This run uses the IHP SG13G2 PDK with a modified .lib file. The gates' delay, capacitance and power values were changed, so the results differ from those of the original IHP SG13G2. The other PDK files (.lef, .gds, wire RC) are unchanged.

### src/rtl/ex_mem_stage_if.sv
// EX->MEM boundary bus: EX-side request, MEM-side head entry and the forwarding tap.
// The slave modport is the stage's view; master is the surrounding pipeline's view.
interface ex_mem_stage_if;
  logic        in_valid;
  logic        in_ready;
  logic [31:0] in_pc;
  logic [31:0] in_alu_result;
  logic        in_overflow;
  logic        in_ov_check;
  logic        in_wen;
  logic [4:0]  in_waddr;
  logic        in_mem_re;
  logic        in_mem_we;
  logic [31:0] in_store_data;

  logic        out_valid;
  logic        out_ready;
  logic [31:0] out_pc;
  logic [31:0] out_alu_result;
  logic [31:0] out_store_data;
  logic        out_wen;
  logic        out_mem_re;
  logic        out_mem_we;
  logic [4:0]  out_waddr;
  logic        out_exc;
  logic [4:0]  out_exccode;

  logic        fwd_valid;
  logic [4:0]  fwd_waddr;
  logic [31:0] fwd_data;
  logic        fwd_is_load;

  modport slave (
    input  in_valid, in_pc, in_alu_result, in_overflow, in_ov_check, in_wen,
           in_waddr, in_mem_re, in_mem_we, in_store_data, out_ready,
    output in_ready, out_valid, out_pc, out_alu_result, out_store_data, out_wen,
           out_mem_re, out_mem_we, out_waddr, out_exc, out_exccode,
           fwd_valid, fwd_waddr, fwd_data, fwd_is_load
  );

  modport master (
    output in_valid, in_pc, in_alu_result, in_overflow, in_ov_check, in_wen,
           in_waddr, in_mem_re, in_mem_we, in_store_data, out_ready,
    input  in_ready, out_valid, out_pc, out_alu_result, out_store_data, out_wen,
           out_mem_re, out_mem_we, out_waddr, out_exc, out_exccode,
           fwd_valid, fwd_waddr, fwd_data, fwd_is_load
  );
endinterface

### src/rtl/ex_mem_stage.sv
// EX->MEM pipeline register as a 2-entry skid buffer with precise overflow traps
// and a forwarding tap on the youngest buffered entry.
module ex_mem_stage #(
  parameter logic [4:0] EXC_OV = 5'h0C
) (
  input logic           clk,
  input logic           reset,
  input logic           flush,
  ex_mem_stage_if.slave bus
);

  typedef struct packed {
    logic [31:0] pc;
    logic [31:0] alu_result;
    logic [31:0] store_data;
    logic        wen;
    logic        mem_re;
    logic        mem_we;
    logic [4:0]  waddr;
    logic        exc;
    logic [4:0]  exccode;
  } entry_t;

  entry_t     slot [2];
  entry_t     incoming;
  entry_t     head_entry;
  entry_t     young_entry;
  logic       head;
  logic       tail;
  logic [1:0] count;
  logic       kill;
  logic       push;
  logic       pop;
  logic       trap;

  assign trap = bus.in_ov_check & bus.in_overflow;

  // A trapping instruction keeps pc/result for the handler but loses all side effects.
  always_comb begin
    incoming            = '0;
    incoming.pc         = bus.in_pc;
    incoming.alu_result = bus.in_alu_result;
    incoming.store_data = bus.in_store_data;
    incoming.waddr      = bus.in_waddr;
    incoming.wen        = bus.in_wen & ~trap;
    incoming.mem_re     = bus.in_mem_re & ~trap;
    incoming.mem_we     = bus.in_mem_we & ~trap;
    incoming.exc        = trap;
    incoming.exccode    = trap ? EXC_OV : 5'h00;
  end

  assign bus.in_ready  = (count != 2'd2) | kill;
  assign bus.out_valid = (count != 2'd0);
  assign push = bus.in_valid & bus.in_ready & ~kill & ~flush;
  assign pop  = bus.out_valid & bus.out_ready & ~flush;

  always_ff @(posedge clk or posedge reset) begin
    if (reset) begin
      slot[0] <= '0;
      slot[1] <= '0;
      head    <= 1'b0;
      tail    <= 1'b0;
      count   <= 2'd0;
      kill    <= 1'b0;
    end else if (flush) begin
      head  <= 1'b0;
      tail  <= 1'b0;
      count <= 2'd0;
      kill  <= 1'b0;
    end else begin
      if (push) begin
        slot[tail] <= incoming;
        tail       <= ~tail;
        if (incoming.exc)
          kill <= 1'b1;
      end
      if (pop)
        head <= ~head;
      unique case ({push, pop})
        2'b10:   count <= count + 2'd1;
        2'b01:   count <= count - 2'd1;
        default: count <= count;
      endcase
    end
  end

  assign head_entry  = slot[head];
  assign young_entry = slot[~tail];

  assign bus.out_pc         = head_entry.pc;
  assign bus.out_alu_result = head_entry.alu_result;
  assign bus.out_store_data = head_entry.store_data;
  assign bus.out_wen        = head_entry.wen;
  assign bus.out_mem_re     = head_entry.mem_re;
  assign bus.out_mem_we     = head_entry.mem_we;
  assign bus.out_waddr      = head_entry.waddr;
  assign bus.out_exc        = head_entry.exc;
  assign bus.out_exccode    = head_entry.exccode;

  // The youngest entry stays visible even in the cycle it pops.
  assign bus.fwd_valid   = (count != 2'd0) & young_entry.wen;
  assign bus.fwd_waddr   = young_entry.waddr;
  assign bus.fwd_data    = young_entry.alu_result;
  assign bus.fwd_is_load = young_entry.mem_re;

endmodule

### src/flat_wrapper.sv
// flat-port wrapper written by rule: the top's interface ports become plain ports
module ex_mem_stage_flat 
#(
  parameter logic [4:0] EXC_OV = 5'h0C
)
  (clk, reset, flush, bus_in_valid, bus_in_pc, bus_in_alu_result, bus_in_overflow, bus_in_ov_check, bus_in_wen, bus_in_waddr, bus_in_mem_re, bus_in_mem_we, bus_in_store_data, bus_out_ready, bus_in_ready, bus_out_valid, bus_out_pc, bus_out_alu_result, bus_out_store_data, bus_out_wen, bus_out_mem_re, bus_out_mem_we, bus_out_waddr, bus_out_exc, bus_out_exccode, bus_fwd_valid, bus_fwd_waddr, bus_fwd_data, bus_fwd_is_load);
  ex_mem_stage_if bus_i ();
  input logic clk;
  input logic reset;
  input logic flush;
  input wire logic [$bits(bus_i.in_valid)-1:0] bus_in_valid;
  input wire logic [$bits(bus_i.in_pc)-1:0] bus_in_pc;
  input wire logic [$bits(bus_i.in_alu_result)-1:0] bus_in_alu_result;
  input wire logic [$bits(bus_i.in_overflow)-1:0] bus_in_overflow;
  input wire logic [$bits(bus_i.in_ov_check)-1:0] bus_in_ov_check;
  input wire logic [$bits(bus_i.in_wen)-1:0] bus_in_wen;
  input wire logic [$bits(bus_i.in_waddr)-1:0] bus_in_waddr;
  input wire logic [$bits(bus_i.in_mem_re)-1:0] bus_in_mem_re;
  input wire logic [$bits(bus_i.in_mem_we)-1:0] bus_in_mem_we;
  input wire logic [$bits(bus_i.in_store_data)-1:0] bus_in_store_data;
  input wire logic [$bits(bus_i.out_ready)-1:0] bus_out_ready;
  output wire logic [$bits(bus_i.in_ready)-1:0] bus_in_ready;
  output wire logic [$bits(bus_i.out_valid)-1:0] bus_out_valid;
  output wire logic [$bits(bus_i.out_pc)-1:0] bus_out_pc;
  output wire logic [$bits(bus_i.out_alu_result)-1:0] bus_out_alu_result;
  output wire logic [$bits(bus_i.out_store_data)-1:0] bus_out_store_data;
  output wire logic [$bits(bus_i.out_wen)-1:0] bus_out_wen;
  output wire logic [$bits(bus_i.out_mem_re)-1:0] bus_out_mem_re;
  output wire logic [$bits(bus_i.out_mem_we)-1:0] bus_out_mem_we;
  output wire logic [$bits(bus_i.out_waddr)-1:0] bus_out_waddr;
  output wire logic [$bits(bus_i.out_exc)-1:0] bus_out_exc;
  output wire logic [$bits(bus_i.out_exccode)-1:0] bus_out_exccode;
  output wire logic [$bits(bus_i.fwd_valid)-1:0] bus_fwd_valid;
  output wire logic [$bits(bus_i.fwd_waddr)-1:0] bus_fwd_waddr;
  output wire logic [$bits(bus_i.fwd_data)-1:0] bus_fwd_data;
  output wire logic [$bits(bus_i.fwd_is_load)-1:0] bus_fwd_is_load;
  assign bus_i.in_valid = bus_in_valid;
  assign bus_i.in_pc = bus_in_pc;
  assign bus_i.in_alu_result = bus_in_alu_result;
  assign bus_i.in_overflow = bus_in_overflow;
  assign bus_i.in_ov_check = bus_in_ov_check;
  assign bus_i.in_wen = bus_in_wen;
  assign bus_i.in_waddr = bus_in_waddr;
  assign bus_i.in_mem_re = bus_in_mem_re;
  assign bus_i.in_mem_we = bus_in_mem_we;
  assign bus_i.in_store_data = bus_in_store_data;
  assign bus_i.out_ready = bus_out_ready;
  assign bus_in_ready = bus_i.in_ready;
  assign bus_out_valid = bus_i.out_valid;
  assign bus_out_pc = bus_i.out_pc;
  assign bus_out_alu_result = bus_i.out_alu_result;
  assign bus_out_store_data = bus_i.out_store_data;
  assign bus_out_wen = bus_i.out_wen;
  assign bus_out_mem_re = bus_i.out_mem_re;
  assign bus_out_mem_we = bus_i.out_mem_we;
  assign bus_out_waddr = bus_i.out_waddr;
  assign bus_out_exc = bus_i.out_exc;
  assign bus_out_exccode = bus_i.out_exccode;
  assign bus_fwd_valid = bus_i.fwd_valid;
  assign bus_fwd_waddr = bus_i.fwd_waddr;
  assign bus_fwd_data = bus_i.fwd_data;
  assign bus_fwd_is_load = bus_i.fwd_is_load;
  ex_mem_stage #(.EXC_OV(EXC_OV)) u_core (.clk(clk), .reset(reset), .flush(flush), .bus(bus_i));
endmodule
### config.mk
export PLATFORM = ihp-sg13g2
export DESIGN_NAME = ex_mem_stage_flat
export DESIGN_NICKNAME = d
export VERILOG_FILES = /design/src/rtl/ex_mem_stage_if.sv /design/src/rtl/ex_mem_stage.sv /design/src/flat_wrapper.sv
export SDC_FILE = /design/constraint.sdc
export NUM_CORES = 1
export LEC_CHECK = 0
export BUFFER_PORTS_ARGS = -buffer_cell sg13g2_buf_2
export CORE_AREA = 20 20 267 270
export CTS_BUF_LIST = sg13g2_buf_8
export CTS_CLUSTER_SIZE = 7
export DETAILED_ROUTE_END_ITERATION = 16
export DIE_AREA = 0 0 287 290
export LIB_FILES = /design/modified/sg13g2_stdcell_typ_1p20V_25C.lib
export SYNTH_ARGS = -nofsm -noshare
export SYNTH_HDL_FRONTEND = slang
export SYNTH_SLANG_ARGS = --single-unit
### constraint.sdc
create_clock -name clk -period 5.7 [get_ports clk]
set_input_delay 0 -clock clk [delete_from_list [all_inputs] [get_ports clk]]
set_output_delay 0 -clock clk [all_outputs]
set_load 0.02 [all_outputs]
### ihp-sg13g2_excerpts/config.mk
# From ihp-sg13g2/config.mk (excerpt)
# The design's config.mk overrides what is set with ?=.
export DONT_USE_CELLS += \
sg13g2_lgcp_1 \
sg13g2_sighold \
sg13g2_slgcp_1 \
sg13g2_dfrbp_2
export IO_PLACER_V ?= Metal2
export IO_PLACER_H ?= Metal3
export MIN_ROUTING_LAYER    ?= Metal2
export MAX_ROUTING_LAYER    ?= Metal5
### ihp-sg13g2_excerpts/tech.lef
# From ihp-sg13g2/lef/sg13g2_tech.lef (excerpt)
LAYER Metal2
  TYPE ROUTING ;
  DIRECTION VERTICAL ;
  PITCH 0.48 ;
  WIDTH 0.20 ;
END Metal2
LAYER Metal3
  TYPE ROUTING ;
  DIRECTION HORIZONTAL ;
  PITCH 0.42 ;
  WIDTH 0.20 ;
END Metal3
LAYER Metal4
  TYPE ROUTING ;
  DIRECTION VERTICAL ;
  PITCH 0.48 ;
  WIDTH 0.20 ;
END Metal4
LAYER Metal5
  TYPE ROUTING ;
  DIRECTION HORIZONTAL ;
  PITCH 0.42 ;
  WIDTH 0.20 ;
END Metal5
# From ihp-sg13g2/lef/sg13g2_stdcell.lef (excerpt)
SITE CoreSite
  CLASS CORE ;
  SIZE 0.48 BY 3.78 ;
END CoreSite
### ihp-sg13g2_excerpts/setRC.tcl
# From ihp-sg13g2/setRC.tcl (excerpt)
# Resistance in kohm and capacitance in pF, per um of wire. Final timing uses extracted values instead.
set_layer_rc -layer Metal2 -resistance 2.53519E-03 -capacitance 1.69121E-04
set_layer_rc -layer Metal3 -resistance 1.54329E-03 -capacitance 1.82832E-04
set_layer_rc -layer Metal4 -resistance 6.31424E-04 -capacitance 1.66454E-04
set_layer_rc -layer Metal5 -resistance 6.84051E-04 -capacitance 8.57431E-05
set_wire_rc -signal -resistance 2.07259E-03 -capacitance 1.73072E-04
set_wire_rc -clock -resistance 2.48603E-03 -capacitance 1.44812E-04
### ihp-sg13g2_excerpts/modified/cells.lib
/* modified .lib: these are not the original PDK's values */
/* An excerpt, not the whole library; the values are the modified ones that the flow read. Cells:
   for some kinds of gate, the type with the most total area after synthesis of the first run. It
   also covers part of the worst setup path after synthesis of the first run. Delay tables are given
   for some arcs of that path, cut to the rows and columns near its slews and loads. Where several
   tables fit an arc's edges, the slowest sets its delay; tables that set no delay on this path are
   left out. The other tables are samples, cut to their first index points. Everything else is left
   out. */
/* /design/modified/sg13g2_stdcell_typ_1p20V_25C.lib (modified) */
library (sg13g2_stdcell_typ_1p20V_25C) {
  delay_model : table_lookup;
  capacitive_load_unit (1,pf);
  leakage_power_unit : "1pW";
  time_unit : "1ns";
  voltage_unit : "1V";
  nom_voltage : 1.2;
  power_lut_template (POWER_7x7ds1) {
    variable_1 : input_transition_time;
    variable_2 : total_output_net_capacitance;
  }
  lu_table_template (TIMING_DELAY_7x7ds1) {
    variable_1 : input_net_transition;
    variable_2 : total_output_net_capacitance;
  }
  power_lut_template (passive_POWER_7x1ds1) {
    variable_1 : input_transition_time;
  }
  cell (sg13g2_a21oi_1) {
    area : 9.072;
    cell_leakage_power : 241.546;
    pin (Y) {
      direction : "output";
      function : "!((A1*A2)+B1)";
      timing () {
        related_pin : "A1";
        timing_sense : negative_unate;
        timing_type : combinational;
        cell_rise (TIMING_DELAY_7x7ds1) {
          index_1 ("0.0186, 0.0966");
          index_2 ("0.001, 0.0234, 0.039");
          values ( \
            "0.0731799, 0.278777, 0.419228", \
            "0.113331, 0.329413, 0.470526" \
          );
        }
      }
    }
    pin (A1) {
      direction : "input";
      capacitance : 0.00316462;
      rise_capacitance : 0.00313522;
      fall_capacitance : 0.00319402;
    }
    pin (A2) {
      direction : "input";
      capacitance : 0.00320196;
      rise_capacitance : 0.00325061;
      fall_capacitance : 0.00315332;
    }
    pin (B1) {
      direction : "input";
      capacitance : 0.0030222;
      rise_capacitance : 0.00309624;
      fall_capacitance : 0.00294818;
    }
  }
  cell (sg13g2_and2_1) {
    area : 9.072;
    cell_leakage_power : 317.879;
    pin (X) {
      direction : "output";
      function : "(A*B)";
      timing () {
        related_pin : "A";
        timing_sense : positive_unate;
        timing_type : combinational;
        cell_rise (TIMING_DELAY_7x7ds1) {
          index_1 ("0.0186, 0.0966, 0.174");
          index_2 ("0.001, 0.0234, 0.039");
          values ( \
            "0.104087, 0.212079, 0.280692", \
            "0.154625, 0.264145, 0.332639", \
            "0.187789, 0.298606, 0.367455" \
          );
        }
      }
    }
    pin (A) {
      direction : "input";
      capacitance : 0.0020849;
      rise_capacitance : 0.00208638;
      fall_capacitance : 0.00208341;
    }
    pin (B) {
      direction : "input";
      capacitance : 0.00207962;
      rise_capacitance : 0.00212339;
      fall_capacitance : 0.00203585;
    }
  }
  cell (sg13g2_buf_16) {
    area : 45.36;
    cell_leakage_power : 3283.37;
    pin (X) {
      direction : "output";
      function : "A";
      timing () {
        related_pin : "A";
        timing_sense : positive_unate;
        timing_type : combinational;
        cell_fall (TIMING_DELAY_7x7ds1) {
          index_1 ("0.0186, 0.0966");
          index_2 ("0.001, 0.3744, 0.624");
          values ( \
            "0.0845847, 0.17361, 0.221518", \
            "0.13421, 0.22497, 0.27276" \
          );
        }
      }
      internal_power () {
        related_pin : "A";
        rise_power (POWER_7x7ds1) {
          index_1 ("0.0186, 0.0966");
          index_2 ("0.001, 0.3744, 0.624");
          values ( \
            "0.0578655, 0.0643947, 0.0648299", \
            "0.0569556, 0.0614874, 0.0629914" \
          );
        }
      }
    }
    pin (A) {
      direction : "input";
      capacitance : 0.0148334;
      rise_capacitance : 0.0150821;
      fall_capacitance : 0.0145847;
    }
  }
  cell (sg13g2_buf_4) {
    area : 14.5152;
    pin (X) {
      direction : "output";
      function : "A";
      timing () {
        related_pin : "A";
        timing_sense : positive_unate;
        timing_type : combinational;
        cell_fall (TIMING_DELAY_7x7ds1) {
          index_1 ("0.0186, 0.0966");
          index_2 ("0.001, 0.0936");
          values ( \
            "0.0836758, 0.169706", \
            "0.133792, 0.221174" \
          );
        }
      }
    }
    pin (A) {
      direction : "input";
      capacitance : 0.00322087;
      rise_capacitance : 0.0033575;
      fall_capacitance : 0.00308425;
    }
  }
  cell (sg13g2_buf_8) {
    area : 23.5872;
    pin (X) {
      direction : "output";
      function : "A";
      timing () {
        related_pin : "A";
        timing_sense : positive_unate;
        timing_type : combinational;
        cell_fall (TIMING_DELAY_7x7ds1) {
          index_1 ("0.0186, 0.0966");
          index_2 ("0.001, 0.1872");
          values ( \
            "0.0844747, 0.172303", \
            "0.134265, 0.223714" \
          );
        }
      }
    }
    pin (A) {
      direction : "input";
      capacitance : 0.00745223;
      rise_capacitance : 0.0075767;
      fall_capacitance : 0.00732777;
    }
  }
  cell (sg13g2_dfrbpq_1) {
    area : 48.9888;
    cell_leakage_power : 627.935;
    pin (Q) {
      direction : "output";
      function : "IQ";
      timing () {
        related_pin : "CLK";
        timing_sense : non_unate;
        timing_type : rising_edge;
        cell_rise (TIMING_DELAY_7x7ds1) {
          index_1 ("0.0186, 0.0966");
          index_2 ("0.001, 0.0234, 0.039");
          values ( \
            "0.234468, 0.332334, 0.397308", \
            "0.290824, 0.389553, 0.454701" \
          );
        }
      }
    }
    pin (CLK) {
      direction : "input";
      capacitance : 0.00288047;
      rise_capacitance : 0.00308812;
      fall_capacitance : 0.0026382;
      internal_power () {
        rise_power (passive_POWER_7x1ds1) {
          index_1 ("0.0186, 0.0966");
          values ( \
            "0.00994212, 0.00959445" \
          );
        }
      }
    }
    pin (D) {
      direction : "input";
      capacitance : 0.0014764;
      rise_capacitance : 0.00146591;
      fall_capacitance : 0.00148691;
    }
    pin (RESET_B) {
      direction : "input";
      capacitance : 0.00529013;
      rise_capacitance : 0.00530045;
      fall_capacitance : 0.00528152;
    }
    ff (IQ,IQN) {
      clear : "RESET_B'";
      clocked_on : "CLK";
      next_state : "D";
    }
  }
  cell (sg13g2_inv_1) {
    area : 5.4432;
    cell_leakage_power : 104.585;
    pin (Y) {
      direction : "output";
      function : "!(A)";
      timing () {
        related_pin : "A";
        timing_sense : negative_unate;
        timing_type : combinational;
        cell_rise (TIMING_DELAY_7x7ds1) {
          index_1 ("0.0186, 0.0966");
          index_2 ("0.001, 0.0234, 0.039");
          values ( \
            "0.0248833, 0.102725, 0.155046", \
            "0.0481984, 0.154129, 0.208534" \
          );
        }
      }
    }
    pin (A) {
      direction : "input";
      capacitance : 0.00283878;
      rise_capacitance : 0.00289001;
      fall_capacitance : 0.00278755;
    }
  }
  cell (sg13g2_mux2_1) {
    area : 18.144;
    cell_leakage_power : 362.118;
    pin (X) {
      direction : "output";
      function : "(!S*A0)+(S*A1)";
      timing () {
        related_pin : "S";
        timing_sense : negative_unate;
        timing_type : combinational;
        when : "(A0 * !A1)";
        cell_rise (TIMING_DELAY_7x7ds1) {
          index_1 ("0.0186, 0.0966");
          index_2 ("0.001, 0.0234");
          values ( \
            "0.206856, 0.330799", \
            "0.266465, 0.390594" \
          );
        }
      }
      internal_power () {
        related_pin : "S";
        rise_power (POWER_7x7ds1) {
          index_1 ("0.0186, 0.0966, 0.174");
          index_2 ("0.001, 0.0234");
          values ( \
            "0.00635374, 0.00662016", \
            "0.0062898, 0.00654271", \
            "0.00626796, 0.00647131" \
          );
        }
      }
    }
    pin (A0) {
      direction : "input";
      capacitance : 0.00205761;
      rise_capacitance : 0.00208903;
      fall_capacitance : 0.00202618;
    }
    pin (A1) {
      direction : "input";
      capacitance : 0.00213461;
      rise_capacitance : 0.00216591;
      fall_capacitance : 0.00210332;
    }
    pin (S) {
      direction : "input";
      capacitance : 0.00373723;
      rise_capacitance : 0.00377148;
      fall_capacitance : 0.00370298;
    }
  }
  cell (sg13g2_nand2_1) {
    area : 7.2576;
    cell_leakage_power : 122.681;
    pin (Y) {
      direction : "output";
      function : "!(A*B)";
      timing () {
        related_pin : "A";
        timing_sense : negative_unate;
        timing_type : combinational;
        cell_rise (TIMING_DELAY_7x7ds1) {
          index_1 ("0.0186, 0.0966");
          index_2 ("0.001, 0.0234, 0.039");
          values ( \
            "0.0293062, 0.11205, 0.167824", \
            "0.0563802, 0.167072, 0.224835" \
          );
        }
      }
    }
    pin (A) {
      direction : "input";
      capacitance : 0.00204901;
      rise_capacitance : 0.00207862;
      fall_capacitance : 0.0020194;
    }
    pin (B) {
      direction : "input";
      capacitance : 0.00211447;
      rise_capacitance : 0.00219818;
      fall_capacitance : 0.00203074;
    }
  }
  cell (sg13g2_nor2b_1) {
    area : 9.072;
    cell_leakage_power : 165.428;
    pin (Y) {
      direction : "output";
      function : "!(A+!B_N)";
    }
    pin (A) {
      direction : "input";
      capacitance : 0.00219261;
      rise_capacitance : 0.00224803;
      fall_capacitance : 0.00213718;
    }
    pin (B_N) {
      direction : "input";
      capacitance : 0.00169945;
      rise_capacitance : 0.0017221;
      fall_capacitance : 0.0016768;
    }
  }
  cell (sg13g2_nor2b_2) {
    area : 12.7008;
    pin (Y) {
      direction : "output";
      function : "!(A+!B_N)";
      timing () {
        related_pin : "A";
        timing_sense : negative_unate;
        timing_type : combinational;
        cell_fall (TIMING_DELAY_7x7ds1) {
          index_1 ("0.0186, 0.0966");
          index_2 ("0.001, 0.0468");
          values ( \
            "0.0210548, 0.0800225", \
            "0.0412603, 0.128533" \
          );
        }
      }
    }
    pin (A) {
      direction : "input";
      capacitance : 0.00425374;
      rise_capacitance : 0.00437098;
      fall_capacitance : 0.0041365;
    }
    pin (B_N) {
      direction : "input";
      capacitance : 0.00201035;
      rise_capacitance : 0.00204376;
      fall_capacitance : 0.00197694;
    }
  }
  cell (sg13g2_o21ai_1) {
    area : 9.072;
    cell_leakage_power : 301.403;
    pin (Y) {
      direction : "output";
      function : "!((A1+A2)*B1)";
      timing () {
        related_pin : "A1";
        timing_sense : negative_unate;
        timing_type : combinational;
        cell_rise (TIMING_DELAY_7x7ds1) {
          index_1 ("0.0186, 0.0966");
          index_2 ("0.001, 0.0234");
          values ( \
            "0.0782046, 0.261644", \
            "0.111558, 0.299557" \
          );
        }
      }
    }
    pin (A1) {
      direction : "input";
      capacitance : 0.00249495;
      rise_capacitance : 0.00256349;
      fall_capacitance : 0.0024264;
    }
    pin (A2) {
      direction : "input";
      capacitance : 0.00247204;
      rise_capacitance : 0.00261038;
      fall_capacitance : 0.00233371;
    }
    pin (B1) {
      direction : "input";
      capacitance : 0.00237513;
      rise_capacitance : 0.00244172;
      fall_capacitance : 0.00230853;
    }
  }
  cell (sg13g2_or4_1) {
    area : 14.5152;
    cell_leakage_power : 147.69;
    pin (X) {
      direction : "output";
      function : "(A+B+C+D)";
      timing () {
        related_pin : "C";
        timing_sense : positive_unate;
        timing_type : combinational;
        cell_fall (TIMING_DELAY_7x7ds1) {
          index_1 ("0.0186, 0.0966, 0.174");
          index_2 ("0.001, 0.0234");
          values ( \
            "0.287592, 0.437477", \
            "0.331926, 0.482917", \
            "0.36889, 0.521358" \
          );
        }
      }
    }
    pin (A) {
      direction : "input";
      capacitance : 0.00207028;
      rise_capacitance : 0.00208082;
      fall_capacitance : 0.00205974;
    }
    pin (B) {
      direction : "input";
      capacitance : 0.00199772;
      rise_capacitance : 0.0020258;
      fall_capacitance : 0.00196965;
    }
    pin (C) {
      direction : "input";
      capacitance : 0.00197151;
      rise_capacitance : 0.0020123;
      fall_capacitance : 0.00193074;
    }
    pin (D) {
      direction : "input";
      capacitance : 0.00190583;
      rise_capacitance : 0.00198926;
      fall_capacitance : 0.00182241;
    }
  }
  cell (sg13g2_tielo) {
    area : 7.2576;
    cell_leakage_power : 128.423;
    pin (L_LO) {
      direction : "output";
      function : "0";
    }
  }
  cell (sg13g2_xor2_1) {
    area : 14.5152;
    cell_leakage_power : 297.555;
    pin (X) {
      direction : "output";
      function : "(A^B)";
      timing () {
        related_pin : "A";
        timing_sense : non_unate;
        timing_type : combinational;
        cell_rise (TIMING_DELAY_7x7ds1) {
          index_1 ("0.0186, 0.0966");
          index_2 ("0.001, 0.0234");
          values ( \
            "0.0968982, 0.314601", \
            "0.14411, 0.369216" \
          );
        }
      }
    }
    pin (A) {
      direction : "input";
      capacitance : 0.00407914;
      rise_capacitance : 0.00412769;
      fall_capacitance : 0.00403058;
    }
    pin (B) {
      direction : "input";
      capacitance : 0.00364628;
      rise_capacitance : 0.00370391;
      fall_capacitance : 0.00358866;
    }
  }
}
The following results are with the modified .lib, not the original.
; Word level (Yosys, flattened, before mapping)
; Cells that the tools add are included.
[totals]
regBits = 225
input_bits = 111
out_inout_bits = 151
wordCells = 77
[classes]
add_sub_neg = 2
n_lt_le_gt_ge = 4
eq_ne = 3
muxes = 19
n_bitwise = 19
n_reduce_logical = 8
[op_table]
columns = cell, n
row1 = 110-bit 2-to-1 mux, 4
row2 = 78-bit 2-to-1 mux, 3
row3 = 220-bit bitwise mux, 1
row4 = 110-bit demux with 1-bit select, 1
row5 = 1-bit bitwise AND, 10
row6 = 2-bit nonzero test, 4
row7 = 1-bit 2-to-1 mux, 7
row8 = 2-bit greater-or-equal comparator (second input constant), 3
row9 = 1-bit inverter with 2-bit output, 3
row10 = 1-bit inverter, 5
row11 = 4-bit 2-to-1 mux, 1
row12 = 2-bit one-hot mux with 2 select lines, 1
row13 = 2-bit AND reduction, 2
row14 = 3-bit nonzero test, 1
row15 = 2-bit by 1-bit adder with 2-bit output (second input constant), 1
row16 = 2-bit by 1-bit == test with 1-bit output (second input constant), 1
row17 = 2-bit == test (second input constant), 1
row18 = 2-bit by 1-bit less-than comparator with 1-bit output (second input constant), 1
row19 = 2-bit 2-to-1 mux, 1
row20 = 2-bit inequality test (second input constant), 1
row21 = 2-bit by 1-bit subtractor with 2-bit output (second input constant), 1
row22 = 1-bit logical AND, 1
row23 = 1-bit bitwise OR, 1

; Depth between registers and ports, before layout
; Gate-level depths: netlist of the first run.
[depth]
depth_word = 8
depth_mapped = 8
ltp_nobuf = 3

; Worst setup path after synthesis of the first run
; Ideal clock, no wire load.
[synth_path]
kind = flip-flop to flip-flop
startpoint = register u_core.count[0]
endpoint = register u_core.slot[116] in the netlist's numbering
setup_time_ns = 0.188
arrival_time_ns = 1.408
required_time_ns = 5.512
path_slack_ns = 4.104
path_stages_with_launch = 9
n_path_buf = 5
period_less_slack_ns = 1.596
cell_sequence = dfrbpq_1 > buf_8 > nor2b_2 > buf_8 > or4_1 > buf_4 > buf_16 > buf_16 > mux2_1
[synth_via]
elab_chain_len = 6
[synth_lines]
columns = item, line
row1 = start: declaration, ex_mem_stage.sv:30  ; logic [1:0] count;
row2 = start signal: assignment, ex_mem_stage.sv:80  ; 2'b10: count <= count + 2'd1;
row3 = start signal: assignment, ex_mem_stage.sv:81  ; 2'b01: count <= count - 2'd1;
row4 = start signal: assignment, ex_mem_stage.sv:82  ; default: count <= count;
row5 = 2-bit inequality test, ex_mem_stage.sv:52  ; assign bus.in_ready = (count != 2'd2) | kill;
row6 = 1-bit bitwise OR, ex_mem_stage.sv:52
row7 = 1-bit bitwise AND (3 in a row), ex_mem_stage.sv:54  ; assign push = bus.in_valid & bus.in_ready & ~kill & ~flush;
row8 = 2-bit AND reduction (no source line), --
row9 = end signal: indexed assignment, ex_mem_stage.sv:72  ; slot[tail] <= incoming;
row10 = end: declaration, ex_mem_stage.sv:24  ; entry_t slot [2];
; Every way passes these cells.
; A chain may end at the register's enable or synchronous reset.

; Worst setup path in the final report of the first run
[layout_path]
startpoint = register u_core.count[1]
endpoint = register u_core.slot[136] in the netlist's numbering
; The elaborated chain is that of the path after synthesis.

; The excerpt's cells in the synthesized netlist of the first run
[synth_cell_usage]
columns = cell, n, area_um2
row1 = dfrbpq_1, 215, 10532.6
row2 = mux2_1, 354, 6423.0
row3 = buf_16, 6, 272.2
row4 = buf_8, 8, 188.7
row5 = buf_4, 6, 87.1
row6 = a21oi_1, 4, 36.3
row7 = and2_1, 4, 36.3
row8 = o21ai_1, 4, 36.3
row9 = nand2_1, 4, 29.0
row10 = inv_1, 5, 27.2
row11 = nor2b_1, 3, 27.2
row12 = or4_1, 1, 14.5
row13 = xor2_1, 1, 14.5
row14 = nor2b_2, 1, 12.7
row15 = tielo, 1, 7.3
row16 = other types (11), 41, 346.5
row17 = total, 658, 18091.3

; Worst setup path after synthesis of the first run, arc by arc
; Ideal clock, no wire load.
[synth_path_start]
kind = flip-flop to flip-flop
launch_clock_arrival_ns = 0.0000
[synth_path_arcs]
columns = cell, pins, edge_in_out, in_slew_ns, output_load_pF, cell_delay_ns
row1 = dfrbpq_1, CLK -> Q, rise -> rise, 0.0000, 0.0076, 0.2497
row2 = buf_8, A -> X, rise -> rise, 0.0636, 0.0154, 0.1117
row3 = nor2b_2, A -> Y, rise -> fall, 0.0313, 0.0073, 0.0331
row4 = buf_8, A -> X, fall -> fall, 0.0318, 0.0192, 0.1015
row5 = or4_1, C -> X, fall -> fall, 0.0312, 0.0031, 0.3087
row6 = buf_4, A -> X, fall -> fall, 0.0733, 0.0300, 0.1461
row7 = buf_16, A -> X, fall -> fall, 0.0523, 0.0914, 0.1278
row8 = buf_16, A -> X, fall -> fall, 0.0454, 0.0370, 0.1103
row9 = mux2_1, S -> X, fall -> rise, 0.0319, 0.0015, 0.2196
[synth_capture]
arrival_time_ns = 1.4084
required_time_ns = 5.5120
path_slack_ns = 4.1036

The following results are with the modified .lib, not the original.
==> summary.md, run 1 <==
| Metric | Value |
|---|---|
| Worst-margin pin slew | 0.317 ns |
| Slew margin rel. | 0.874 |
| Tap Count | 0 |
| Clock network power share | 0.197 |
| Sequential share of power | 0.589 |
| CP dominant cell by count | buf_1 |
| Port bufs | 258 |
| Global-route wire length before repair | 57.9 mm |
| TritonRoute pass-1 iters | 4 |
| Final hold vios | 0 |
| Commonest cells after routing, fill and taps aside | mux2_1, buf_2, dfrbpq_1 |
| Max-slew violations | 0 |
| Crit-path max cell delay | 0.39 ns |
| Hold path start | bus_in_mem_re |
| I/O Pins | 262 |
| Clock slew at reported path FFs | 0.04 ns |
| CTS tree | done |
| Area share of the largest cell type after synthesis | 0.582 |
| #FFs+latches synth | 215 |
| Final Critical Period | 2.68 ns |
| # nets final | 1218 |
| Post-DR wirelength/cell | 35.6 µm |
| Crit Reg-Reg Startpoint | u_core.count[1] |
| Sink Count | 215 |
| Run status | finished clean |
| Worst Hold Class | in2reg |
| DR vias | 6594 |
| Crit path buf inv count | 4 |
| Area contributors post-synth | dfrbpq_1, mux2_1, buf_16 |
| Starting DRC count in detailed routing | 245 |
| Yosys cell types | 26 |
| Inserted Clock Buffers | 41 |
| Fin area | 23000 µm² |
| Vias in the first global route | 7565 |
| Critical Path End Type | flip-flop |
| Data required, critical path | 5.89 ns |
| Die Y | 290 µm |
| Cts repair resizes | 0 |
| Most used routing layer | Metal2 |
| Initial antenna violation count | 0 |
| Syn-to-layout area delta | 27.2% |
| Internal | 3.16 mW |
| Cell area after synthesis | 18100 µm² |
| Delay-heaviest family, CP | buffers and inverters |
| Fraction of layout cells with a size suffix above 1 | 0.273 |
| ANT cells | 0 |
| Routed Antenna Nets | 0 |
| RSZ-0062 raised after global routing | false |
| Yosys warning total | 1 |
| Post-route DRC violation count | 0 |
| CP startpoint kind | flip-flop |
| CORE AREA | 60600 µm² |
| PD cells | 181 nW/µm² |
| Grt ovf | 0 |
| CP Data Arrival Time | 2.87 ns |
| Register area share after synthesis | 0.582 |
| CP max-delay cell | mux2_1 |
| Overall Global Routing Usage | 0.0607 |
| Final HPWL DP | 30.3 mm |
| Row cnt | 65 |
| # fillers | 3599 |
| Max H-tree Level | 3 |
| Sw frac | 0.239 |
| WP depth | 7 |
| Wirelength, routed | 39.4 mm |
| Peak Freq | 373 MHz |
| Cells after synthesis | 658 |
| Global-route Metal2 utilization | 0.137 |
| Sw power | 995 µW |
| Setup_tns | 0 ns |
| DIE WIDTH | 287 µm |
| Clock Tree Root | buf_8 |
| Max-fanout violation count | 0 |
| GR Util Metal3 | 0.108 |
| Mean post-synth cell area | 27.5 µm² |
| Leading cell type in the layout, fill and taps excluded | mux2_1 |
| Starting Density | 0.298 |
| Setup Viol. Count Final | 0 |
| CP Cell Sequence | nor2b_2 > or4_1 > buf_1 > buf_1 > buf_1 > buf_1 > mux2_1 |
| Pin count of the biggest net entering global routing | 9 |
| Routability cong. | 0.564 |
| Die area | 83200 µm² |
| Metal4 Track Usage GR | 0 |
| Hold Path Sink | u_core.slot[12] |
| Clk buf depth | 3 |
| R2r setup slk | 3.02 ns |
| Capturing point of the worst reg2reg path | u_core.slot[136] |
| Crit Path Max Fanout | 8 |
| Worst hold margin | 0.0768 ns |
| Final period utilization | 0.470 |
| Max-Cap Viols | 0 |
| Via/cell ratio | 5.95 |
| Clk_skew | 0.0115 ns |
| Worst-Skew Late Latency | 0.38 ns |
| Worst R2R Path Depth | 7 |
| Logic pwr share | 0.214 |
| Area after DPL | 20300 µm² |
| Dominant cell type by area after synthesis | dfrbpq_1 |
| Hold path cells | 3 |
| Critical path type | reg2reg |
| Max VDD drop | 1.15 mV |
| Pleak | 5490 nW |
==> worst register-to-register path, stage by stage (launching register included) <==
cell and delay, ns:
dfrbpq_1 0.32, nor2b_2 0.22, or4_1 0.29, buf_1 0.32, buf_1 0.34, buf_1 0.28, buf_1 0.33, mux2_1 0.39
==> metrics by stage <==
| stage | cells | worst slack (ns) | utilization | total power, mW |
|---|---|---|---|---|
| 2_1_floorplan | 660 | 0.443 | - | 3.01 |
| 3_3_place_gp | 960 | 3.07 | 0.335 | 3.32 |
| 3_5_place_dp | 960 | 3.00 | 0.335 | 3.33 |
| 4_1_cts | 1108 | 2.98 | 0.380 | 4.18 |
| 5_1_grt | 1108 | 2.74 | 0.380 | 4.34 |
| 6_report | 1108 | 3.02 | 0.380 | 4.16 |
==> kinds of logic after synthesis <==
| family | Yosys count | synth area share |
|---|---|---|
| XOR/XNOR | 1 | 0.000802 |
| AO/OA/AOI/OAI | 10 | 0.00531 |
| buffers and inverters | 55 | 0.0448 |
| flip-flops | 215 | 0.582 |
| multiplexers | 354 | 0.355 |
| other | 1 | 0.000401 |
| AND/OR/NAND/NOR | 22 | 0.0114 |
==> routing by layer <==
layer   up-vias  part of all wire  wire length (µm)
Metal5        -                 0                 0
Metal3       23              0.49             19300
Metal2     3133              0.51             19900
Metal4        0            0.0048               188
Metal1     3438                 -                 -
==> power groups by stage <==
stage          clock network [mW]  registers, mW  logic [mW]
6_report                    0.820           2.45       0.889
4_1_cts                     0.832           2.45       0.901
5_1_grt                     0.889           2.48       0.964
3_3_place_gp                    0           2.46       0.857
3_5_place_dp                    0           2.47       0.860
2_1_floorplan                   0           2.44       0.572
==> registers in the layout, summed over array words and instances (netlist names) <==
| register | cells |
|---|---|
| u_core.slot | 210 |
| u_core.tail | 1 |
| u_core.kill | 1 |
| u_core.count | 2 |
| u_core.head | 1 |
==> repair_timing <==
item / 4_1_cts / 5_1_grt
endpoints found under the hold margin: 207 / 0
hold buffers: 104 / 0
setup endpoints to repair: 0 / 0
setup buffers: 0 / 0
==> worst max-delay path by stage <==
| stage | slack (ns) | from | endpoint |
|---|---|---|---|
| 2_1_floorplan | 0.44 | reset | u_core.count[0] |
| 3_3_place_gp | 3.07 | u_core.count[1] | u_core.slot[147] |
| 3_5_place_dp | 3.00 | u_core.count[1] | u_core.slot[144] |
| 4_1_cts | 2.98 | u_core.count[1] | u_core.slot[144] |
| 5_1_grt | 2.74 | u_core.count[1] | u_core.slot[136] |
| 6_report | 3.02 | u_core.count[1] | u_core.slot[136] |
==> synthesized netlist by cell type <==
master and n:
a21o_1 1, a21oi_1 4, a22oi_1 1, and2_1 4, buf_1 20, buf_16 6, buf_2 10, buf_4 6
buf_8 8, dfrbpq_1 215, inv_1 5, mux2_1 354, nand2_1 4, nand2b_1 2, nand3_1 1, nand3b_1 1
nor2_1 2, nor2b_1 3, nor2b_2 1, nor4_1 1, o21ai_1 4, or2_1 1, or3_1 1, or4_1 1
tielo 1, xor2_1 1
==> area by class of cell <==
class | instances | area, µm² | share of cell area
clock buffer | 41 | 967 | 0.0420
multi-input combinational | 387 | 6740 | 0.293
tie | 3 | 21.8 | 0.000946
sequential | 215 | 10500 | 0.458
timing repair buffer | 454 | 4710 | 0.204
clock inverter | 3 | 25.4 | 0.00110
inverter | 5 | 27.2 | 0.00118
Note: power is estimated with default switching activity, not from simulation.
==> run 2, diff against run 1 <==
==> constraint.sdc (replaced) <==
create_clock -name clk -period 2.55 [get_ports clk]
set_input_delay 0 -clock clk [delete_from_list [all_inputs] [get_ports clk]]
set_output_delay 0 -clock clk [all_outputs]
set_load 0.02 [all_outputs]
The following results are with the modified .lib, not the original.
==> run 2 against run 1 <==
- final cell count up 0.63%
- global-route usage barely moved
- sequential share of layout area down 0.14 points
- sequential power increased by 120%
- critical endpoint is now bus_out_store_data[18]
==> summary.md, run 2 (same netlist as run 1, synthesis figures left out) <==
| Metric | Value |
|---|---|
| Fraction of layout cells with a size suffix above 1 | 0.281 (+0.00725) |
| Tap Count | 0 (unchanged) |
| Worst-margin pin slew | 0.425 ns (+0.108 ns) |
| Initial antenna violation count | 0 (unchanged) |
| Hold path start | bus_in_valid |
| Area after DPL | 20400 µm² (+0.33%) |
| Starting DRC count in detailed routing | 181 (-26%) |
| Post-route DRC violation count | 0 (unchanged) |
| Capturing point of the worst reg2reg path | u_core.slot[51] |
| Die area | 83200 µm² (unchanged) |
| Sink Count | 215 (unchanged) |
| CP Data Arrival Time | 2.31 ns (-0.56 ns) |
| WP depth | 4 (-3) |
| Core Util, Final | 0.381 (+0.00117) |
| Delay-heaviest family, CP | buffers and inverters |
| Number of flip-flops in the largest register | 210 (unchanged) |
| Max-slew violations | 0 (unchanged) |
| Critical path type | reg2out |
| Global-route wire length before repair | 57.9 mm (about the same) |
| Critical Path End Type | primary output |
| Crit Path Max Fanout | 8 (unchanged) |
| Crit Reg-Reg Startpoint | u_core.tail |
| DIE WIDTH | 287 µm (unchanged) |
| TritonRoute pass-1 iters | 4 (unchanged) |
| Routed Antenna Nets | 0 (unchanged) |
| Final hold vios | 0 (unchanged) |
| Max-Cap Viols | 0 (unchanged) |
| Clock Tree Root | buf_8 |
| Syn-to-layout area delta | 27.6% |
| Max-fanout violation count | 0 (unchanged) |
| Fin area | 23100 µm² (+0.31%) |
| Clk buf depth | 3 (unchanged) |
| Worst R2R Path Depth | 6 (-1) |
| # nets final | 1224 (+0.49%) |
| Most flops, register | u_core.slot |
| Grt ovf | 0 (unchanged) |
| Overall Global Routing Usage | 0.0612 (+0.000492) |
| Setup_tns | 0 ns (unchanged) |
| RSZ-0062 raised after global routing | false |
| Inserted Clock Buffers | 41 (unchanged) |
| Vias in the first global route | 7616 (+0.67%) |
| CP max-delay cell | dfrbpq_1 |
| Post-DR wirelength/cell | 35.5 µm (about the same) |
| Slew margin rel. | 0.831 (-0.0430) |
| DR vias | 6471 (-1.9%) |
| Final Power | 9.28 mW (+120%) |
| CORE AREA | 60600 µm² (unchanged) |
| Clk_skew | 0.0247 ns (+0.0132 ns) |
| Starting Density | 0.298 (unchanged) |
| Wirelength, routed | 39.6 mm (+0.54%) |
| PD cells | 402 nW/µm² (+120%) |
| Data required, critical path | 2.55 ns (-3.34 ns) |
| Worst Hold Class | in2reg |
| Final HPWL DP | 30.5 mm (+0.40%) |
| Routability cong. | 0.553 (-2.0%) |
| CP startpoint kind | flip-flop |
| Clock slew at reported path FFs | 0.05 ns (about the same) |
| ANT cells | 0 (unchanged) |
| Die Y | 290 µm (unchanged) |
| Critical path launch point | u_core.head |
| CP Cell Sequence | buf_1 > buf_1 > mux2_1 > buf_2 |
| Pleak | 5500 nW (+0.21%) |
| Leading cell type in the layout, fill and taps excluded | mux2_1 |
| Crit path buf inv count | 3 (-1) |
| CTS tree | done |
| Max H-tree Level | 3 (unchanged) |
| Setup crit end | bus_out_store_data[18] |
| Post-CTS setup buffer count | 0 (unchanged) |
| # fillers | 3567 (-0.89%) |
| Final period utilization | 0.907 |
| Row cnt | 65 (unchanged) |
| Pin count of the biggest net entering global routing | 9 (unchanged) |
| Run status | finished clean |
| Peak Freq | 432 MHz |
| I/O Pins | 262 (unchanged) |
| Setup Viol. Count Final | 0 (unchanged) |
| Largest registers | u_core.slot x210, u_core.count x2 |
| Port bufs | 258 (unchanged) |
| Max VDD drop | 4.63 mV (+300%) |
| Commonest cells after routing, fill and taps aside | mux2_1, buf_2, dfrbpq_1 |
| Crit-path max cell delay | 0.54 ns (+0.15 ns) |
| Worst-Skew Late Latency | 0.39 ns (about the same) |
| Cts repair resizes | 0 (unchanged) |
| CP dominant cell by count | buf_1 |
| Via/cell ratio | 5.80 (-2.5%) |
| R2r setup slk | 0.44 ns (-2.58 ns) |
| Final Critical Period | 2.31 ns |
## run 2: timing repair
item                                   in CTS  in global routing
setup endpoints to repair                   0                  0
endpoints found under the hold margin     207                  0
hold buffers                              104                  0
## run 2: area by class of cell
| type | instances | area (µm²) | share of cell area |
|---|---|---|---|
| clock inverters | 4 | 29.0 | 0.00126 |
| repair buffers | 460 | 4770 | 0.206 |
| multi-input cells | 387 | 6740 | 0.292 |
| inverters | 5 | 32.7 | 0.00141 |
| tie cells | 3 | 21.8 | 0.000943 |
| clock buffers | 41 | 967 | 0.0419 |
| flip-flops and latches | 215 | 10500 | 0.456 |
## run 2: worst register-to-register path: stages, from the launching register on
cell and delay [ns]:
dfrbpq_1 0.37, inv_1 0.11, nor4_1 0.21, buf_2 0.26, buf_1 0.29, buf_1 0.29
mux2_1 0.37
## run 2: routing by layer
layer	track usage	wire [µm]	up-vias
Metal4	0	72	0
Metal2	0.137	19900	3004
Metal1	-	-	3445
Metal3	0.109	19600	22
Metal5	0	0	-
## run 2: power by group
group | switching (mW) | internal [mW]
Sequential | 0.300 | 5.16
Clock | 0.884 | 0.939
Combinational | 1.03 | 0.961
## run 2: worst min-delay path by stage
stage                             endpoint  depth (start not counted)
after floorplan                u_core.kill                          2
final                      u_core.count[1]                          4
after detailed placement       u_core.kill                          2
after CTS                 u_core.slot[122]                          3
after global routing      u_core.slot[122]                          3
after global placement         u_core.kill                          2
## run 2: metrics by stage
step	setup slack (ns)	hold WS, ns	cells
2_1_floorplan	0.940	0.195	660
3_3_place_gp	0.544	0.239	966
3_5_place_dp	0.445	0.238	966
4_1_cts	0.157	0.0473	1115
5_1_grt	0.00903	0.0423	1115
6_report	0.237	0.0792	1115
==> run 3, diff against run 2 <==
--- a/config.mk
+++ b/config.mk
@@ -6,11 +6,11 @@
 export NUM_CORES = 1
 export LEC_CHECK = 0
 export BUFFER_PORTS_ARGS = -buffer_cell sg13g2_buf_2
-export CORE_AREA = 20 20 267 270
+export CORE_AREA = 18 18 265 268
 export CTS_BUF_LIST = sg13g2_buf_8
 export CTS_CLUSTER_SIZE = 7
 export DETAILED_ROUTE_END_ITERATION = 16
-export DIE_AREA = 0 0 287 290
+export DIE_AREA = 0 0 283 286
 export LIB_FILES = /design/modified/sg13g2_stdcell_typ_1p20V_25C.lib
 export SYNTH_ARGS = -nofsm -noshare
 export SYNTH_HDL_FRONTEND = slang
==> constraint.sdc (replaced) <==
create_clock -name clk -period 2.1 [get_ports clk]
set_input_delay 0 -clock clk [delete_from_list [all_inputs] [get_ports clk]]
set_output_delay 0 -clock clk [all_outputs]
set_load 0.02 [all_outputs]
The following results are with the modified .lib, not the original.
==> run 3 against run 2 <==
- global-route usage is 0.15 points higher
- worst setup slack lost 0.080 ns
- hold slack gained 0.0032 ns
- first-iteration DRC count is 49% higher
- power up 21%
==> summary.md, run 3 (same netlist as run 1, synthesis figures left out) <==
| Metric | Value |
|---|---|
| Final HPWL DP | 30.5 mm (about the same) |
| Die area | 80900 µm² (-2.8%) |
| Crit path buf inv count | 3 (unchanged) |
| PD cells | 484 nW/µm² (+20%) |
| Max-slew violations | 0 (unchanged) |
| Largest registers | u_core.slot x210, u_core.count x2 |
| Final Critical Period | 1.94 ns |
| CP dominant cell by count | buf_4 |
| Most flops, register | u_core.slot |
| Wirelength, routed | 39.4 mm (-0.45%) |
| Routability cong. | 0.554 (+0.27%) |
| # nets final | 1236 (+0.98%) |
| Final hold vios | 0 (unchanged) |
| Slew margin rel. | 0.867 (+0.0367) |
| Routed Antenna Nets | 0 (unchanged) |
| Clk_skew | 0.0124 ns (-0.0123 ns) |
| Commonest cells after routing, fill and taps aside | mux2_1, buf_2, dfrbpq_1 |
| Clk buf depth | 3 (unchanged) |
| Global-route wire length before repair | 57.8 mm (-0.19%) |
| Setup Viol. Count Final | 0 (unchanged) |
| CP Cell Sequence | nand2b_1 > or4_1 > buf_4 > buf_1 > buf_4 > mux2_1 |
| Overall Global Routing Usage | 0.0627 (+0.00153) |
| Max H-tree Level | 3 (unchanged) |
| Setup crit end | u_core.slot[217] |
| Delay-heaviest family, CP | simple AND/OR/NAND/NOR gates |
| Max VDD drop | 6.61 mV (+43%) |
| Max-fanout violation count | 0 (unchanged) |
| # fillers | 3591 (+0.67%) |
| Vias in the first global route | 7531 (-1.1%) |
| Pleak | 5470 nW (-0.58%) |
| Via/cell ratio | 5.86 (+0.97%) |
| Critical path type | reg2reg |
| DR vias | 6616 (+2.2%) |
| Crit Reg-Reg Startpoint | u_core.kill |
| Critical Path End Type | flip-flop |
| Fraction of layout cells with a size suffix above 1 | 0.301 (+0.0207) |
| Critical path launch point | u_core.kill |
| CORE AREA | 60600 µm² (unchanged) |
| Die Y | 286 µm (-1.4%) |
| CTS tree | done |
| TritonRoute pass-1 iters | 4 (unchanged) |
| Leading cell type in the layout, fill and taps excluded | mux2_1 |
| Number of flip-flops in the largest register | 210 (unchanged) |
| R2r setup slk | 0.16 ns (-0.28 ns) |
| Post-DR wirelength/cell | 34.9 µm (-1.7%) |
| Setup_tns | 0 ns (unchanged) |
| CP startpoint kind | flip-flop |
| Peak Freq | 515 MHz |
| Pin count of the biggest net entering global routing | 9 (unchanged) |
| Clock Tree Root | buf_8 |
| WP depth | 6 (+2) |
| Grt ovf | 0 (unchanged) |
| Port bufs | 258 (unchanged) |
| Final period utilization | 0.925 |
| Clock slew at reported path FFs | 0.04 ns (about the same) |
| Worst-Skew Late Latency | 0.38 ns (about the same) |
| Crit-path max cell delay | 0.47 ns (-0.07 ns) |
| Row cnt | 65 (unchanged) |
| CP max-delay cell | or4_1 |
| Run status | finished clean |
| Worst Hold Class | in2reg |
| Worst-margin pin slew | 0.333 ns (-0.0921 ns) |
| Tap Count | 0 (unchanged) |
| Starting Density | 0.298 (unchanged) |
| Post-route DRC violation count | 0 (unchanged) |
| CP Data Arrival Time | 2.12 ns (-0.19 ns) |
| Worst R2R Path Depth | 6 (unchanged) |
| DIE WIDTH | 283 µm (-1.4%) |
| I/O Pins | 262 (unchanged) |
| Crit Path Max Fanout | 8 (unchanged) |
| Data required, critical path | 2.28 ns (-0.27 ns) |
| Capturing point of the worst reg2reg path | u_core.slot[217] |
| Inserted Clock Buffers | 41 (unchanged) |
| Final Power | 11.3 mW (+21%) |
| Max-Cap Viols | 0 (unchanged) |
| Initial antenna violation count | 0 (unchanged) |
| Sink Count | 215 (unchanged) |
| RSZ-0062 raised after global routing | false |
| Starting DRC count in detailed routing | 269 (+49%) |
| Syn-to-layout area delta | 28.5% |
-- run 3: cell count changes in the layout (fill, tap and decap cells not counted) --
cell / delta
buf_2: +25
inv_1: +2
antennanp: +1
buf_1: -16
inv_2: -1
buf_4: +3
-- run 3: metrics by stage --
| step | util | std cells | worst slack, ns | hold WS (ns) | cell area (µm²) |
|---|---|---|---|---|---|
| after global routing | 0.384 | 1128 | 0.00295 | 0.0520 | 23200 |
| after detailed placement | 0.338 | 978 | 0.0194 | 0.228 | 20500 |
| after floorplan | - | 660 | 0.490 | 0.195 | 18100 |
| final | 0.384 | 1129 | 0.157 | 0.0824 | 23300 |
| after CTS | 0.383 | 1128 | 0.0197 | 0.0538 | 23200 |
| after global placement | 0.338 | 978 | 0.0801 | 0.224 | 20500 |
-- run 3: worst min path at each step --
stage | to | from | cells after the start
after detailed placement | u_core.kill | flush | 2
final | u_core.count[1] | bus_in_valid | 4
after CTS | u_core.slot[13] | bus_in_wen | 3
after floorplan | u_core.kill | flush | 2
after global routing | u_core.slot[13] | bus_in_wen | 3
after global placement | u_core.kill | flush | 2
-- run 3: layout make-up --
class | instances | area (µm²) | share of cell area
antenna | 1 | 5.44 | 0.000234
sequential | 215 | 10500 | 0.453
multi-input combinational | 387 | 6740 | 0.290
timing repair buffer | 472 | 4920 | 0.212
tie | 3 | 21.8 | 0.000936
clock buffer | 41 | 967 | 0.0416
inverter | 5 | 32.7 | 0.00140
clock inverter | 5 | 32.7 | 0.00140
-- run 3: metal layers --
metal	track usage	vias up	wire (µm)
Metal5	0	-	0
Metal4	0	0	166
Metal3	0.110	32	19100
Metal2	0.145	3102	20200
Metal1	-	3482	-
-- run 3: worst min-delay path, delay by kind of cell --
family / cells / cell delay (ns)
AO/OA/AOI/OAI: 2 / 0.21
buffers and inverters: 1 / 0.09
AND/OR/NAND/NOR: 1 / 0.10
-- run 3: report_power, final --
group | switching (mW) | internal (mW)
registers | 0.366 | 6.27
logic | 1.25 | 1.17
clock network | 1.05 | 1.14
total | 2.67 | 8.58
-- run 3: repair_timing --
| item | CTS | global route |
|---|---|---|
| resized for setup | 3 | 17 |
| endpoints found under the setup margin | 14 | 117 |
| hold buffers | 104 | 0 |
| pin swaps | 0 | 1 |
| endpoints found under the hold margin | 207 | 0 |
| setup buffers | 0 | 0 |
